### src/rtl/pipe_pkg.sv
// ----------------------------------------------------------------------------
// pipe_pkg
//   Shared types and constants for the in-order IF/ID/EX/MA/WB core.
//   - sb_entry_t : one in-flight register write tracked by the hazard
//                  scoreboard {valid, rdst, is_load}. rdst is sized for the
//                  largest register file the core family uses (RW_MAX bits);
//                  narrower register numbers are zero-extended into it.
//   - FWD_RF     : forwarding select meaning "use the ID/EX register value".
//   - OP_*       : primary opcode values shared by decode and the benches.
//   Configuration macro read by users of this package: PIPE_HAZARD_FWD_EN.
// ----------------------------------------------------------------------------
package pipe_pkg;

    localparam int RW_MAX = 8;

    typedef struct packed {
        logic              valid;
        logic [RW_MAX-1:0] rdst;
        logic              is_load;
    } sb_entry_t;

    localparam int FWD_RF = 0;

    localparam logic [5:0] OP_RTYPE = 6'h00;
    localparam logic [5:0] OP_ADDI  = 6'h08;
    localparam logic [5:0] OP_LW    = 6'h23;
    localparam logic [5:0] OP_SW    = 6'h2b;
    localparam logic [5:0] OP_BEQ   = 6'h04;
    localparam logic [5:0] OP_BNE   = 6'h05;
    localparam logic [5:0] OP_J     = 6'h02;

endpackage

### src/rtl/pipe_hazard_scoreboard_if.sv
// ----------------------------------------------------------------------------
// pipe_hazard_scoreboard_if
//   Bundle between the ID stage / branch unit and the hazard scoreboard.
//   master : ID stage side; drives the decoded instruction and flush, reads
//            stall/issue/forwarding selects and the stall counter.
//   slave  : the scoreboard.
//   Signals
//     id_valid, id_rs, id_rt, id_rs_use, id_rt_use, id_rdst, id_we,
//     id_is_load, flush                     master -> slave
//     stall, issue, ex_fwd_rs, ex_fwd_rt,
//     stall_cnt                             slave  -> master
// ----------------------------------------------------------------------------
interface pipe_hazard_scoreboard_if #(
    parameter int NREG  = 32,
    parameter int DEPTH = 3,
    parameter int CNTW  = 32
);
    localparam int RW  = $clog2(NREG);
    localparam int FSW = $clog2(DEPTH + 1);

    logic            id_valid;
    logic [RW-1:0]   id_rs;
    logic [RW-1:0]   id_rt;
    logic            id_rs_use;
    logic            id_rt_use;
    logic [RW-1:0]   id_rdst;
    logic            id_we;
    logic            id_is_load;
    logic            flush;
    logic            stall;
    logic            issue;
    logic [FSW-1:0]  ex_fwd_rs;
    logic [FSW-1:0]  ex_fwd_rt;
    logic [CNTW-1:0] stall_cnt;

    modport master (
        output id_valid, id_rs, id_rt, id_rs_use, id_rt_use,
               id_rdst, id_we, id_is_load, flush,
        input  stall, issue, ex_fwd_rs, ex_fwd_rt, stall_cnt
    );

    modport slave (
        input  id_valid, id_rs, id_rt, id_rs_use, id_rt_use,
               id_rdst, id_we, id_is_load, flush,
        output stall, issue, ex_fwd_rs, ex_fwd_rt, stall_cnt
    );

endinterface

### src/rtl/sb_src_match.sv
// ----------------------------------------------------------------------------
// sb_src_match
//   Looks up one ID-stage source register in the scoreboard and reports the
//   youngest in-flight producer of it.
//   Ports
//     ents     in   scoreboard entries, index 0 = EX ... DEPTH-1 = WB
//     src_reg  in   source register number
//     src_use  in   the instruction actually reads src_reg
//     hit      out  a producer exists in EX..(WB-1)
//     stage    out  entry index of the youngest producer (valid when hit)
//     is_load  out  that producer's value comes from data memory
//   The WB entry is never searched: the register file writes on the falling
//   edge, so ID already reads the value being written back.
// ----------------------------------------------------------------------------
module sb_src_match
    import pipe_pkg::*;
#(
    parameter int DEPTH = 3,
    parameter int RW    = 5,
    parameter int SW    = 2
) (
    input  sb_entry_t        ents [DEPTH],
    input  logic [RW-1:0]    src_reg,
    input  logic             src_use,
    output logic             hit,
    output logic [SW-1:0]    stage,
    output logic             is_load
);

    always_comb begin
        hit     = 1'b0;
        stage   = '0;
        is_load = 1'b0;
        if (src_use && (src_reg != '0)) begin
            // Oldest first so that a younger match overrides an older one.
            for (int k = DEPTH - 2; k >= 0; k--) begin
                if (ents[k].valid && (ents[k].rdst == RW_MAX'(src_reg))) begin
                    hit     = 1'b1;
                    stage   = SW'(k);
                    is_load = ents[k].is_load;
                end
            end
        end
    end

endmodule

### src/rtl/pipe_hazard_scoreboard.sv
// ----------------------------------------------------------------------------
// pipe_hazard_scoreboard
//   Hazard / forwarding unit for the in-order pipelined core. Tracks in-flight
//   register writes from EX to WB and produces the ID-stage stall, the issue
//   qualifier and registered EX-stage forwarding selects, replacing NOP
//   padding in the instruction stream.
//   Configuration macro: PIPE_HAZARD_FWD_EN
//     defined   : ALU results forwarded with no stall; a load stalls only
//                 while its data is not yet in a forwardable register
//                 (stage index + 1 < LD_FWD).
//     undefined : no forwarding; ID stalls until every producer it depends
//                 on has reached WB.
//   Ports
//     CLK    in  clock, rising edge
//     RST_X  in  asynchronous active-low reset
//     sb_if  slave modport of pipe_hazard_scoreboard_if (ID inputs, flush,
//            stall, issue, ex_fwd_rs/rt, stall_cnt)
// ----------------------------------------------------------------------------
module pipe_hazard_scoreboard
    import pipe_pkg::*;
#(
    parameter int NREG   = 32,
    parameter int DEPTH  = 3,
    parameter int LD_FWD = 2,
    parameter int CNTW   = 32
) (
    input  logic                    CLK,
    input  logic                    RST_X,
    pipe_hazard_scoreboard_if.slave sb_if
);

    localparam int RW  = $clog2(NREG);
    localparam int FSW = $clog2(DEPTH + 1);

    sb_entry_t       sb_p [DEPTH];
    logic            hit_rs, hit_rt;
    logic [FSW-1:0]  stg_rs, stg_rt;
    logic            ld_rs, ld_rt;
    logic            hz_rs, hz_rt;
    logic [FSW-1:0]  fwd_rs_c, fwd_rt_c;
    logic            stall_c, issue_c;
    logic [FSW-1:0]  fwd_rs_p1, fwd_rt_p1;
    logic [CNTW-1:0] stall_cnt_p1;

    function automatic logic [CNTW-1:0] sat_inc(input logic [CNTW-1:0] v);
        return (&v) ? v : v + 1'b1;
    endfunction

    sb_src_match #(.DEPTH(DEPTH), .RW(RW), .SW(FSW)) u_match_rs (
        .ents    (sb_p),
        .src_reg (sb_if.id_rs),
        .src_use (sb_if.id_rs_use),
        .hit     (hit_rs),
        .stage   (stg_rs),
        .is_load (ld_rs)
    );

    sb_src_match #(.DEPTH(DEPTH), .RW(RW), .SW(FSW)) u_match_rt (
        .ents    (sb_p),
        .src_reg (sb_if.id_rt),
        .src_use (sb_if.id_rt_use),
        .hit     (hit_rt),
        .stage   (stg_rt),
        .is_load (ld_rt)
    );

`ifdef PIPE_HAZARD_FWD_EN
    // A load still short of the first register that holds its data must wait;
    // anything else found in flight is taken from pipeline register k+1.
    always_comb begin
        hz_rs    = hit_rs && ld_rs && ((int'(stg_rs) + 1) < LD_FWD);
        hz_rt    = hit_rt && ld_rt && ((int'(stg_rt) + 1) < LD_FWD);
        fwd_rs_c = (hit_rs && !hz_rs) ? stg_rs + 1'b1 : FSW'(FWD_RF);
        fwd_rt_c = (hit_rt && !hz_rt) ? stg_rt + 1'b1 : FSW'(FWD_RF);
    end
`else
    logic unused_cfg;
    assign unused_cfg = ld_rs ^ ld_rt ^ (LD_FWD != 0) ^ (|stg_rs) ^ (|stg_rt);
    always_comb begin
        hz_rs    = hit_rs;
        hz_rt    = hit_rt;
        fwd_rs_c = FSW'(FWD_RF);
        fwd_rt_c = FSW'(FWD_RF);
    end
`endif

    // A resolved branch kills the ID instruction, so nothing is worth waiting
    // for; reset also forces issue low while RST_X is held.
    assign stall_c = (hz_rs || hz_rt) && !sb_if.flush;
    assign issue_c = RST_X && sb_if.id_valid && !stall_c && !sb_if.flush;

    // ---- ID -> EX boundary: scoreboard shift and EX forwarding selects ----
    always_ff @(posedge CLK or negedge RST_X) begin
        if (!RST_X) begin
            for (int k = 0; k < DEPTH; k++) sb_p[k] <= '0;
            fwd_rs_p1    <= '0;
            fwd_rt_p1    <= '0;
            stall_cnt_p1 <= '0;
        end else begin
            sb_p[0] <= '{valid:   issue_c && sb_if.id_we && (sb_if.id_rdst != '0),
                         rdst:    RW_MAX'(sb_if.id_rdst),
                         is_load: sb_if.id_is_load};
            for (int k = 1; k < DEPTH; k++) sb_p[k] <= sb_p[k-1];
            fwd_rs_p1 <= issue_c ? fwd_rs_c : '0;
            fwd_rt_p1 <= issue_c ? fwd_rt_c : '0;
            if (stall_c) stall_cnt_p1 <= sat_inc(stall_cnt_p1);
        end
    end

    assign sb_if.stall     = stall_c;
    assign sb_if.issue     = issue_c;
    assign sb_if.ex_fwd_rs = fwd_rs_p1;
    assign sb_if.ex_fwd_rt = fwd_rt_p1;
    assign sb_if.stall_cnt = stall_cnt_p1;

endmodule
### src/flat_wrapper.sv
// flat-port wrapper written by rule: the top's interface ports become plain ports
module pipe_hazard_scoreboard_flat import pipe_pkg::*;
#(
    parameter int NREG   = 32,
    parameter int DEPTH  = 3,
    parameter int LD_FWD = 2,
    parameter int CNTW   = 32
)
  (CLK, RST_X, sb_if_id_valid, sb_if_id_rs, sb_if_id_rt, sb_if_id_rs_use, sb_if_id_rt_use, sb_if_id_rdst, sb_if_id_we, sb_if_id_is_load, sb_if_flush, sb_if_stall, sb_if_issue, sb_if_ex_fwd_rs, sb_if_ex_fwd_rt, sb_if_stall_cnt);
  pipe_hazard_scoreboard_if #(.NREG(NREG), .DEPTH(DEPTH), .CNTW(CNTW)) sb_if_i ();
  input  logic CLK;
  input  logic RST_X;
  input wire logic [$bits(sb_if_i.id_valid)-1:0] sb_if_id_valid;
  input wire logic [$bits(sb_if_i.id_rs)-1:0] sb_if_id_rs;
  input wire logic [$bits(sb_if_i.id_rt)-1:0] sb_if_id_rt;
  input wire logic [$bits(sb_if_i.id_rs_use)-1:0] sb_if_id_rs_use;
  input wire logic [$bits(sb_if_i.id_rt_use)-1:0] sb_if_id_rt_use;
  input wire logic [$bits(sb_if_i.id_rdst)-1:0] sb_if_id_rdst;
  input wire logic [$bits(sb_if_i.id_we)-1:0] sb_if_id_we;
  input wire logic [$bits(sb_if_i.id_is_load)-1:0] sb_if_id_is_load;
  input wire logic [$bits(sb_if_i.flush)-1:0] sb_if_flush;
  output wire logic [$bits(sb_if_i.stall)-1:0] sb_if_stall;
  output wire logic [$bits(sb_if_i.issue)-1:0] sb_if_issue;
  output wire logic [$bits(sb_if_i.ex_fwd_rs)-1:0] sb_if_ex_fwd_rs;
  output wire logic [$bits(sb_if_i.ex_fwd_rt)-1:0] sb_if_ex_fwd_rt;
  output wire logic [$bits(sb_if_i.stall_cnt)-1:0] sb_if_stall_cnt;
  assign sb_if_i.id_valid = sb_if_id_valid;
  assign sb_if_i.id_rs = sb_if_id_rs;
  assign sb_if_i.id_rt = sb_if_id_rt;
  assign sb_if_i.id_rs_use = sb_if_id_rs_use;
  assign sb_if_i.id_rt_use = sb_if_id_rt_use;
  assign sb_if_i.id_rdst = sb_if_id_rdst;
  assign sb_if_i.id_we = sb_if_id_we;
  assign sb_if_i.id_is_load = sb_if_id_is_load;
  assign sb_if_i.flush = sb_if_flush;
  assign sb_if_stall = sb_if_i.stall;
  assign sb_if_issue = sb_if_i.issue;
  assign sb_if_ex_fwd_rs = sb_if_i.ex_fwd_rs;
  assign sb_if_ex_fwd_rt = sb_if_i.ex_fwd_rt;
  assign sb_if_stall_cnt = sb_if_i.stall_cnt;
  pipe_hazard_scoreboard #(.NREG(NREG), .DEPTH(DEPTH), .LD_FWD(LD_FWD), .CNTW(CNTW)) u_core (.CLK(CLK), .RST_X(RST_X), .sb_if(sb_if_i));
endmodule
### config.mk
export PLATFORM = ihp-sg13g2
export DESIGN_NAME = pipe_hazard_scoreboard_flat
export DESIGN_NICKNAME = d
export VERILOG_FILES = /design/src/rtl/pipe_pkg.sv /design/src/rtl/pipe_hazard_scoreboard_if.sv /design/src/rtl/sb_src_match.sv /design/src/rtl/pipe_hazard_scoreboard.sv /design/src/flat_wrapper.sv
export SDC_FILE = /design/constraint.sdc
export NUM_CORES = 1
export LEC_CHECK = 0
export ABC_AREA = 1
export BUFFER_PORTS_ARGS = -buffer_cell sg13g2_buf_2
export CORE_MARGIN = 17
export CORE_UTILIZATION = 50
export CTS_BUF_LIST = sg13g2_buf_2 sg13g2_buf_4 sg13g2_buf_8
export CTS_CLUSTER_DIAMETER = 100
export DETAILED_ROUTE_END_ITERATION = 8
export HOLD_SLACK_MARGIN = 0.05
export PLACE_DENSITY_LB_ADDON = 0.05
export SETUP_SLACK_MARGIN = 0.15
export SLEW_MARGIN = 10
export SYNTH_ARGS = -nofsm -noshare
export SYNTH_HDL_FRONTEND = slang
export SYNTH_SLANG_ARGS = --single-unit
### constraint.sdc
create_clock -name CLK -period 5.2 [get_ports CLK]
set_clock_uncertainty 0.1 [all_clocks]
set_input_delay 1.04 -clock CLK [delete_from_list [all_inputs] [get_ports CLK]]
set_output_delay 1.04 -clock CLK [all_outputs]
set_load 0.02 [all_outputs]
* Word-level counts from Yosys, hierarchy flattened
Cells that the tools add are included.
Operators by class: reduce and logical (&&, ||, !) cells 20, multiplexer cells 6, add/sub/neg operators 1, bitwise operators 1, equality and inequality tests 4
Operators with widths (count):
- adder 32 x 1 -> 32 bit, second input constant | 1
- AND reduction 32 bit | 1
- equality test 5 bit | 4
- nonzero test 5 bit | 3
- logical AND 1 bit | 12
- two-way mux 1 bit | 6
- logical NOT 1 bit | 2
- AND reduction 2 bit | 1
- logical OR 1 bit | 1
- NOT 1 bit | 1
Storage, ports and cells: bits of input ports 23, register bits after elaboration 44, word-level logic and storage cells 37, output and inout port bits 38

* Logic depth before layout (Yosys ltp)
Gate-level depths: netlist of run 1.
depth after elaboration 12, gate-level depth with buffers 13, depth with buffers taken out 13

* Hierarchy
Synthesis of run 1 repeated with hierarchy kept, for this count alone.
Unflattened totals: cell total of the unflattened synthesis 350, area total of the unflattened synthesis 5218.1 um^2
By module, submodules not included:
- pipe_hazard_scoreboard | instances 1, cells an instance 248, area an instance 4354.6 um^2, seq. area each 2596.4 um^2
- sb_src_match | instances 2, cells an instance 51, area an instance 431.8 um^2, seq. area each 0.0 um^2

* Least setup slack after synthesis of run 1
OpenSTA, ideal clock, no wires.
kind input to output, from in sb_if_id_rt[0], to out sb_if_stall, required time 4060 ps, buffers on the path 0, stages on the path 7, path slack 2292 ps, data arrival time 1768 ps, path through inv_1 > a221oi_1 > nand4_1 > o21ai_1 > nand3_1 > nand2b_1 > nor2b_1
Between the ends: longest elaborated chain between the ends 7, elaborated cells on any way between the ends 11, those cells by class 2 x eq/ne; 3 x mux; 6 x reduce/logical
RTL lines:
- start, declared | line flat_wrapper.sv:15 | input wire logic [$bits(sb_if_i.id_rt)-1:0] sb_if_id_rt;
- equality test 5 bit | line sb_src_match.sv:37 | if (ents[k].valid && (ents[k].rdst == RW_MAX'(src_reg))) begin
- logical AND 1 bit | line sb_src_match.sv:37
- two-way mux 1 bit (2 in series) | line sb_src_match.sv:37
- two-way mux 1 bit * | line sb_src_match.sv:34 | if (src_use && (src_reg != '0)) begin
- logical OR 1 bit * | line pipe_hazard_scoreboard.sv:89 | assign stall_c = (hz_rs || hz_rt) && !sb_if.flush;
- logical AND 1 bit * | line pipe_hazard_scoreboard.sv:89
- end, declared | line flat_wrapper.sv:22 | output wire logic [$bits(sb_if_i.stall)-1:0] sb_if_stall;
Every way passes the cells marked *; elsewhere a longest branch is shown, timed or not.

* Worst setup path after layout of run 1
Same ends and word-level chain as after synthesis.

==> impl_metrics.toml, run 1 <==
[clock_tree]
ctsResizeCount = 0
cts.sinks = 44
cts_setup_buffers = 0
cts_hold_buf = 0
cts_buffer_depth = 2
cts-root-buf = "buf_4"
cts_buffers = 9
htreeDepth = 3
cts_tree = "built"
clkLatencyLatePin_ns = 0.23
cts.reportedPaths.clkPinSlew_ns = 0.04

[global_routing]
grt.total_usage_pct = 6.71
grt_pass1_wl_mm = 11.9
grt_pass1_vias = 1976
grt_max_degree = 9
antenna_found_initial = 0
grt_overflow = 0

[critical_path]
cp-end-kind = "output pin"
cp.arrival_ns = 2.04
crit_path_max_fanout = 4
critPathSlowestCell = "nor2b_1"
cp-start-kind = "input port"
cp.required_ns = 4.06
worstPathCellList = "buf_2, inv_1, o21ai_1, a221oi_1, nand4_1, o21ai_1, nand3_1, nand2b_1, nor2b_1, buf_2"
critPathKind = "in -> out"
slowest_delay_ns = 0.18

[route]
remaining_drc_errors = 0
dr.first_iter.drc_count = 50
wire_per_inst_um = 21.1
wl_mm = 7.16
first_pass_iters = 4
drtAntennaViolNets = 0
via_per_inst = 5.39
vias = 1834

[pwr]
p_int_mw = 0.518
pwr_density_cell_nw_per_um2 = 126
peakVddDrop_mv = 2.19
p_sw_mw = 0.101
leakage_nw = 212
pwr-share-comb_pct = 5.9
p_clk_share_pct = 22.5
swShare_pct = 16.3
p_seq_share_pct = 71.6

[synthesis]
synth_cell_types = 24
synth.avg_cell_area_um2 = 16.0
ys_seq_elements = 44
syn-cell-area_um2 = 4240
ys_warn_count = 1
synthFlopType = "dfrbpq_1"
synthCells = 265
ys_seq_area_share_pct = 50.9

[sta]
worst_slack_ns = 2.02
max-slew-margin-rel_pct = 86.5
max_freq_mhz = 314
fin_tns_setup_ns = 0
rsz0062_at_grt = "no"
period_needed_ns = 3.18
worst_pin_slew_ns = 0.339
hold_viol_final = 0
setup_violations = 0
slew_violations = 0
drv_fanout = 0
min_period_over_period_pct = 61.2

[run]
drv_cap = 0

[floorplanning]
tapCellCount = 0
die_area_um2 = 15900
start_util_pct = 53.2
die_w_um = 126
core_area_um2 = 7970
rows = 23
ios = 61
dieHeight_um = 126

[min_path]
min_path_type = "reg -> reg"

[finish]
area_growth_pct = 15.4
antennaDiodeCount = 0
stdcell_area_um2 = 4890
fin_nets = 361
layout-drive-gt1-share_pct = 25.9

[placed_design]
dpl.hpwl_mm = 5.83
numPortBuffers = 55
place.gp.congestion = 0.472
place_ws_ns = 2.03
placed_cell_area_um2 = 4740

[run_status]
status = "finished clean"
cell usage after synthesis, drive strengths merged (3+ instances only):
library cell  instances  area share (%)
nor2                 31             6.0
nand2b                3            0.64
inv                  49             6.3
nand3                 6             1.3
nand4                10             2.6
o21ai                12             2.6
nor4                  3            0.77
xnor2                29             9.9
nor3                 10             3.0
a22oi                 7             1.8
dfrbpq               44              51
buf                   7             2.4
nor2b                14             3.9
a221oi                4             1.4
nand2                29             5.1
a21oi                 4            0.86
kinds of logic (layout without fill, tap and decap cells):
kind of cell	Yosys count	after routing	share of synthesized area, %
compound gates	28	28	6.89
xor+xnor	30	30	10.3
buf+inv	56	128	8.65
flops	44	44	50.9
other cells	1	4	0.171
simple gates	106	106	23.2
placed cells by master, fill, tap and decap left out:
cell type and count:
buf_2 55, inv_1 53, dfrbpq_1 44, xnor2_1 29
nand2_1 28, nor2_1 23, o21ai_1 12, buf_1 11
nand4_1 10, nor2b_2 10, buf_4 9, nor2_2 8
a22oi_1 7, nand3_1 6, nor3_1 5, nor3_2 5
a221oi_1 4, a21oi_1 4, nor2b_1 4, tielo 4
nand2b_1 3, nor4_1 3, xor2_1 1, nand2_2 1
a21o_1 1
through the flow:
step	cells	hold slack, ns	power, mW	util, %
2_1_floorplan	268	0.102	0.465	-
3_3_place_gp	327	0.114	0.484	59.5
3_5_place_dp	327	0.113	0.485	59.5
4_1_cts	340	0.125	0.625	61.4
5_1_grt	340	0.134	0.643	61.4
6_report	340	0.125	0.619	61.4
critical path, delay by kind of cell:
| kind | cells | cell delay, ns |
|---|---|---|
| buffers and inverters | 3 | 0.28 |
| AOI/OAI and AO/OA | 3 | 0.25 |
| and+or+nand+nor | 4 | 0.47 |
final timing paths:
kind | endpoint | from | slack, ns | cells after the start
max reg2reg | u_core.sb_if.stall_cnt[2] | u_core.sb_if.stall_cnt[0] | 2.39 | 14
min | u_core.sb_p[13] | u_core.sb_p[23] | 0.12 | 0
min reg2reg | u_core.sb_p[13] | u_core.sb_p[23] | 0.12 | 0
min in group asynchronous | u_core.sb_if.stall_cnt[27] | RST_X | 0.92 | 1
max in group asynchronous | u_core.sb_p[25] | RST_X | 3.58 | 3
max | sb_if_stall | sb_if_id_rt[0] | 2.02 | 10
state kept, by name (all words and copies together), names as in the netlist:
name and count:
u_core.sb_p 12, u_core.sb_if.stall_cnt 32
final cells by class:
cell class	instances	area, um^2
fill	441	3080
sequential	44	2160
multi-input combinational	164	1710
timing repair buffer	66	579
inverter	49	267
clock buffer	9	131
tie	4	29.0
clock inverter	4	21.8
routing by layer:
metal   global-route usage, %  vias up  wire length (um)
Metal2                   17.4      788              3870
Metal5                      0        -                 0
Metal3                   10.3       28              3170
Metal1                      -     1018                 -
Metal4                      0        0               116
power groups by stage:
| stage | clock network, mW | registers [mW] | logic [mW] |
|---|---|---|---|
| after global routing | 0.159 | 0.443 | 0.0409 |
| after global placement | 0 | 0.448 | 0.0360 |
| final | 0.139 | 0.443 | 0.0366 |
| after detailed placement | 0 | 0.448 | 0.0367 |
| after floorplan | 0 | 0.449 | 0.0161 |
| after CTS | 0.145 | 0.443 | 0.0369 |
No activity file was read; power rests on OpenSTA's default activity.
==> run 2: changes to the inputs <==
Settings changed: ABC_AREA 1 to 0.
Clock period 5.2 ns to 3.34 ns, I/O delays scaled along.
==> run 2 against run 1 <==
Compared with the run above: non-clock buffer count grew 3; cell area down 5.0%; clock power increased by 56%; sequential power up 62%; core utilization shrank 0.88 points.
==> impl_metrics.toml, run 2 <==
[placed_design]
dpl.hpwl_mm = 5.41
place_ws_ns = 0.893
place.gp.congestion = 0.499
numPortBuffers = 55
placed_cell_area_um2 = 4490

[clock_tree]
cts.sinks = 44
cts-root-buf = "buf_4"
cts_setup_buffers = 0
cts_hold_buf = 0
ctsResizeCount = 0
cts_tree = "built"
clkLatencyLatePin_ns = 0.23
cts_buffer_depth = 2
cts_buffers = 9
cts.reportedPaths.clkPinSlew_ns = 0.04
htreeDepth = 3

[synthesis]
ys_seq_elements = 44
synthFlopType = "dfrbpq_1"
yosys.area.top_type = "dfrbpq_1"
synthCells = 198
synth_cell_types = 29
synth_common_cells = "dfrbpq_1 (44), xnor2_1 (28), xor2_1 (19)"
yosys-top-cells-area = "dfrbpq_1 (55%), xnor2_1 (10%), xor2_1 (7.0%)"
syn-cell-area_um2 = 3950
synth_most_common_cell = "dfrbpq_1"
ys_warn_count = 1
ys_seq_area_share_pct = 54.6
synth_top_area_share_pct = 54.6
synth.avg_cell_area_um2 = 19.9

[critical_path]
critPathKind = "in -> out"
cp-start-kind = "input port"
r2r_cells = 11
cp.arrival_ns = 1.57
cp.required_ns = 2.57
crit_path_max_fanout = 3
cp-end-kind = "output pin"

[sta]
min_period_over_period_pct = 70.1
fin_tns_setup_ns = 0
worst_slack_ns = 0.998
hold_viol_final = 0
period_needed_ns = 2.34
max_freq_mhz = 427
slew_violations = 0
max-slew-margin-rel_pct = 90.2
rsz0062_at_grt = "no"
drv_fanout = 0
setup_violations = 0
worst_pin_slew_ns = 0.245

[pwr]
pwr_density_cell_nw_per_um2 = 210
p_seq_share_pct = 73.6
p_int_mw = 0.835
peakVddDrop_mv = 1.19
p_clk_share_pct = 22.2
leakage_nw = 214
p_sw_mw = 0.142
swShare_pct = 14.5
pwr-share-comb_pct = 4.2

[floorplanning]
die_w_um = 123
ios = 61
core_area_um2 = 7680
rows = 23
tapCellCount = 0
start_util_pct = 51.4
die_area_um2 = 15100
dieHeight_um = 123

[min_path]
holdPathStages = 0
min_path_type = "reg -> reg"

[run_status]
status = "finished clean"

[finish]
layout-drive-gt1-share_pct = 26.5
fillers = 403
area_growth_pct = 17.6
layout_common_cells = "buf_2 (55), dfrbpq_1 (44), xnor2_1 (28), xor2_1 (19), and2_1 (16)"
multiInputGateArea_um2 = 1680
fin_nets = 296
stdcell_area_um2 = 4640
antennaDiodeCount = 0
layout_commonest_cell = "buf_2"
regArea_um2 = 2160
fin_util_pct = 60.5
largest_reg_flops = 32

[global_routing]
grt_pass1_vias = 1715
antenna_found_initial = 0
grt.total_usage_pct = 6.31
grt_overflow = 0
grt_max_degree = 9
grt_pass1_wl_mm = 10.7

[route]
wl_mm = 6.69
remaining_drc_errors = 0
dr.first_iter.drc_count = 59
drtAntennaViolNets = 0
vias = 1572
first_pass_iters = 4
wire_per_inst_um = 24.3
via_per_inst = 5.72

[run]
drv_cap = 0
run 2: stage by stage:
stage	total power, mW	cells	hold slack, ns
final	0.977	275	0.127
after global routing	1.01	275	0.145
after CTS	0.985	275	0.128
after detailed placement	0.769	262	0.114
after global placement	0.768	262	0.117
after floorplan	0.745	201	0.101
run 2: worst paths after layout:
kind                                 start                          to  slack, ns
max                         sb_if_id_rt[4]                 sb_if_stall        1.0
min                        u_core.sb_p[29]             u_core.sb_p[19]       0.13
max reg2reg                u_core.sb_p[25]  u_core.sb_if.stall_cnt[11]       1.43
min reg2reg                u_core.sb_p[29]             u_core.sb_p[19]       0.13
max in group asynchronous            RST_X             u_core.sb_p[29]       2.04
min in group asynchronous            RST_X   u_core.sb_if.stall_cnt[0]       0.57
run 2: critical path, cell delays in order:
cell	delay [ns]
buf_2	0.07
xor2_1	0.09
nor4_1	0.20
a22oi_1	0.14
or3_1	0.16
and2_1	0.10
inv_2	0.04
buf_2	0.10
run 2: layout make-up:
cell class	count	share of cell area, %
Timing Repair Buffer	69	12.9
Clock inverter	4	0.469
Clock buffer	9	2.81
Tie cell	4	0.625
Sequential cell	44	46.4
Multi-Input combinational cell	141	36.2
Inverter	4	0.547
run 2: power groups by stage:
| stage | Sequential [mW] | Combinational, mW | Clock [mW] |
|---|---|---|---|
| 2_1_floorplan | 0.728 | 0.0171 | 0 |
| 3_3_place_gp | 0.728 | 0.0405 | 0 |
| 3_5_place_dp | 0.728 | 0.0408 | 0 |
| 4_1_cts | 0.719 | 0.0411 | 0.225 |
| 5_1_grt | 0.719 | 0.0447 | 0.245 |
| 6_report | 0.719 | 0.0408 | 0.217 |
run 2: per-layer routing:
metal | up-vias | GRT usage (%) | wire length (um)
Metal5 | - | 0 | 0
Metal4 | 0 | 0 | 51
Metal3 | 9 | 9.84 | 2980
Metal2 | 690 | 16.2 | 3660
Metal1 | 873 | - | -
run 2: logic make-up after synthesis:
logic type	count (synthesis)	share of synthesized area (%)
other cells	1	0.184
compound gates	7	1.83
xor+xnor	47	17.3
buf+inv	12	2.66
simple gates	85	22.6
mux	2	0.919
flops	44	54.6
==> run 3: changes to the inputs <==
Clock period 3.34 ns to 2.4 ns, I/O delays scaled along.
==> run 3 against run 2 <==
Compared with the run above: critical path depth is the same; clock power grew 39%; worst hold slack gained 0.00094 ns; global-route usage grew 0.13 points; sequential power grew 39%; non-clock buffer count is the same; routed wire length grew 1.0%; count of clock-buffer cells in the layout is the same; register-to-register slack lost 0.79 ns; highest routed layer unchanged; cell count is the same; critical path type unchanged; die area is the same.
==> impl_metrics.toml, run 3 (same netlist as run 2, synthesis figures left out) <==
[finish]
layout_common_cells = "buf_2 (56), dfrbpq_1 (44), xnor2_1 (28), xor2_1 (19), and2_1 (16)"
largest_reg_flops = 32
fin_nets = 296
area_growth_pct = 17.6
finalNonFillerCells = 275
layout-drive-gt1-share_pct = 26.9
antennaDiodeCount = 0
layout_commonest_cell = "buf_2"
stdcell_area_um2 = 4650

[critical_path]
cp.required_ns = 1.82
critPathKind = "in -> out"
cp.arrival_ns = 1.44
cp_top_family = "simple AND/OR/NAND/NOR gates"
crit_path_max_fanout = 6
cp-end-kind = "output pin"
r2r_cells = 10
timing.rr.start = "u_core.sb_p[21]"
critical_path_buf_inv_count = 3
rrSetupSlack_ns = 0.64
slowest_delay_ns = 0.20
crit_top_cell = "buf_2"
critPathSlowestCell = "nor4_1"
cp-start-kind = "input port"
worstPathCellList = "buf_2, xor2_1, nor4_1, a22oi_1, or3_1, and2_1, inv_2, buf_2"
reg2reg_to = "u_core.sb_if.stall_cnt[21]"

[floorplanning]
start_util_pct = 51.4
core_area_um2 = 7680
dieHeight_um = 123
tapCellCount = 0
ios = 61
rows = 23
die_area_um2 = 15100
die_w_um = 123

[sta]
fin_tns_setup_ns = 0
max_freq_mhz = 496
hold_viol_final = 0
setup_violations = 0
worst_pin_slew_ns = 0.275
slew_violations = 0
rsz0062_at_grt = "no"
drv_fanout = 0
min_period_over_period_pct = 84.0
period_needed_ns = 2.02
max-slew-margin-rel_pct = 89.0

[global_routing]
grt_max_degree = 9
grt_util_metal2_pct = 16.9
use_metal3_pct = 9.77
antenna_found_initial = 0
grt_pass1_wl_mm = 10.9
grt.busiest_layer = "Metal2"
gr-usage-metal4_pct = 0
grt_overflow = 0
grt.total_usage_pct = 6.43
grt_pass1_vias = 1698

[placed_design]
dpl.hpwl_mm = 5.40
place.gp.congestion = 0.493
placed_cell_area_um2 = 4490
placed_cells = 262
numPortBuffers = 55

[clock_tree]
ctsResizeCount = 0
cts-root-buf = "buf_4"
cts.reportedPaths.clkPinSlew_ns = 0.04
cts_setup_buffers = 0
htreeDepth = 3
cts_buffers = 9
clkLatencyLatePin_ns = 0.23
cts.sinks = 44
cts_buffer_depth = 2
cts_hold_buf = 0
cts_tree = "built"

[route]
vias = 1602
wl_mm = 6.76
dr.first_iter.drc_count = 40
first_pass_iters = 4
remaining_drc_errors = 0
via_per_inst = 5.83
wire_per_inst_um = 24.6
drtAntennaViolNets = 0

[run_status]
status = "finished clean"

[pwr]
leakage_nw = 213
peakVddDrop_mv = 1.70
pwr_density_cell_nw_per_um2 = 293

[run]
drv_cap = 0

[min_path]
holdPathStages = 0
holdPathEnd = "u_core.sb_p[19]"
min_path_type = "reg -> reg"
hold_start = "u_core.sb_p[29]"
run 3: cell types whose count changed in the layout (fill, tap and decap cells not counted):
cell,before,now
buf_1,14,13
buf_2,55,56
run 3: worst max path at each step:
stage                     depth (start not counted)           start                         end
final                                             8  sb_if_id_rs[4]                 sb_if_stall
after global routing                              8  sb_if_id_rs[0]                 sb_if_stall
after CTS                                         8  sb_if_id_rt[4]                 sb_if_stall
after detailed placement                         11  sb_if_id_rt[4]  u_core.sb_if.stall_cnt[21]
after global placement                           11  sb_if_id_rs[4]  u_core.sb_if.stall_cnt[21]
after floorplan                                   7  sb_if_id_rs[4]                 sb_if_stall
run 3: power breakdown:
part	internal (mW)	total [mW]	switching (mW)
sequential	0.993	1.00	0.00730
clock	0.143	0.302	0.159
combinational	0.0263	0.0570	0.0306
total	1.16	1.36	0.197
run 3: layout make-up:
cell class                      instances  area, um^2
Clock buffer                            9         131
Clock inverter                          4        21.8
Fill cell                             404        3030
Inverter                                4        25.4
Multi-Input combinational cell        141        1680
Sequential cell                        44        2160
Tie cell                                4        29.0
Timing Repair Buffer                   69         602
run 3: metal layers:
layer | wire length [um] | up-vias
Metal5 | 0 | -
Metal4 | 75 | 0
Metal3 | 3030 | 18
Metal2 | 3650 | 717
Metal1 | - | 867
run 3: through the flow:
| stage | worst slack, ns | power (mW) | hold slack [ns] | utilization [%] |
|---|---|---|---|---|
| finish | 0.384 | 1.36 | 0.128 | 60.5 |
| global route | 0.299 | 1.40 | 0.139 | 60.5 |
| CTS | 0.406 | 1.37 | 0.129 | 60.5 |
| detailed placement | 0.324 | 1.07 | 0.117 | 58.5 |
| global placement | 0.322 | 1.07 | 0.118 | 58.5 |
| floorplan | 0.584 | 1.04 | 0.101 | - |
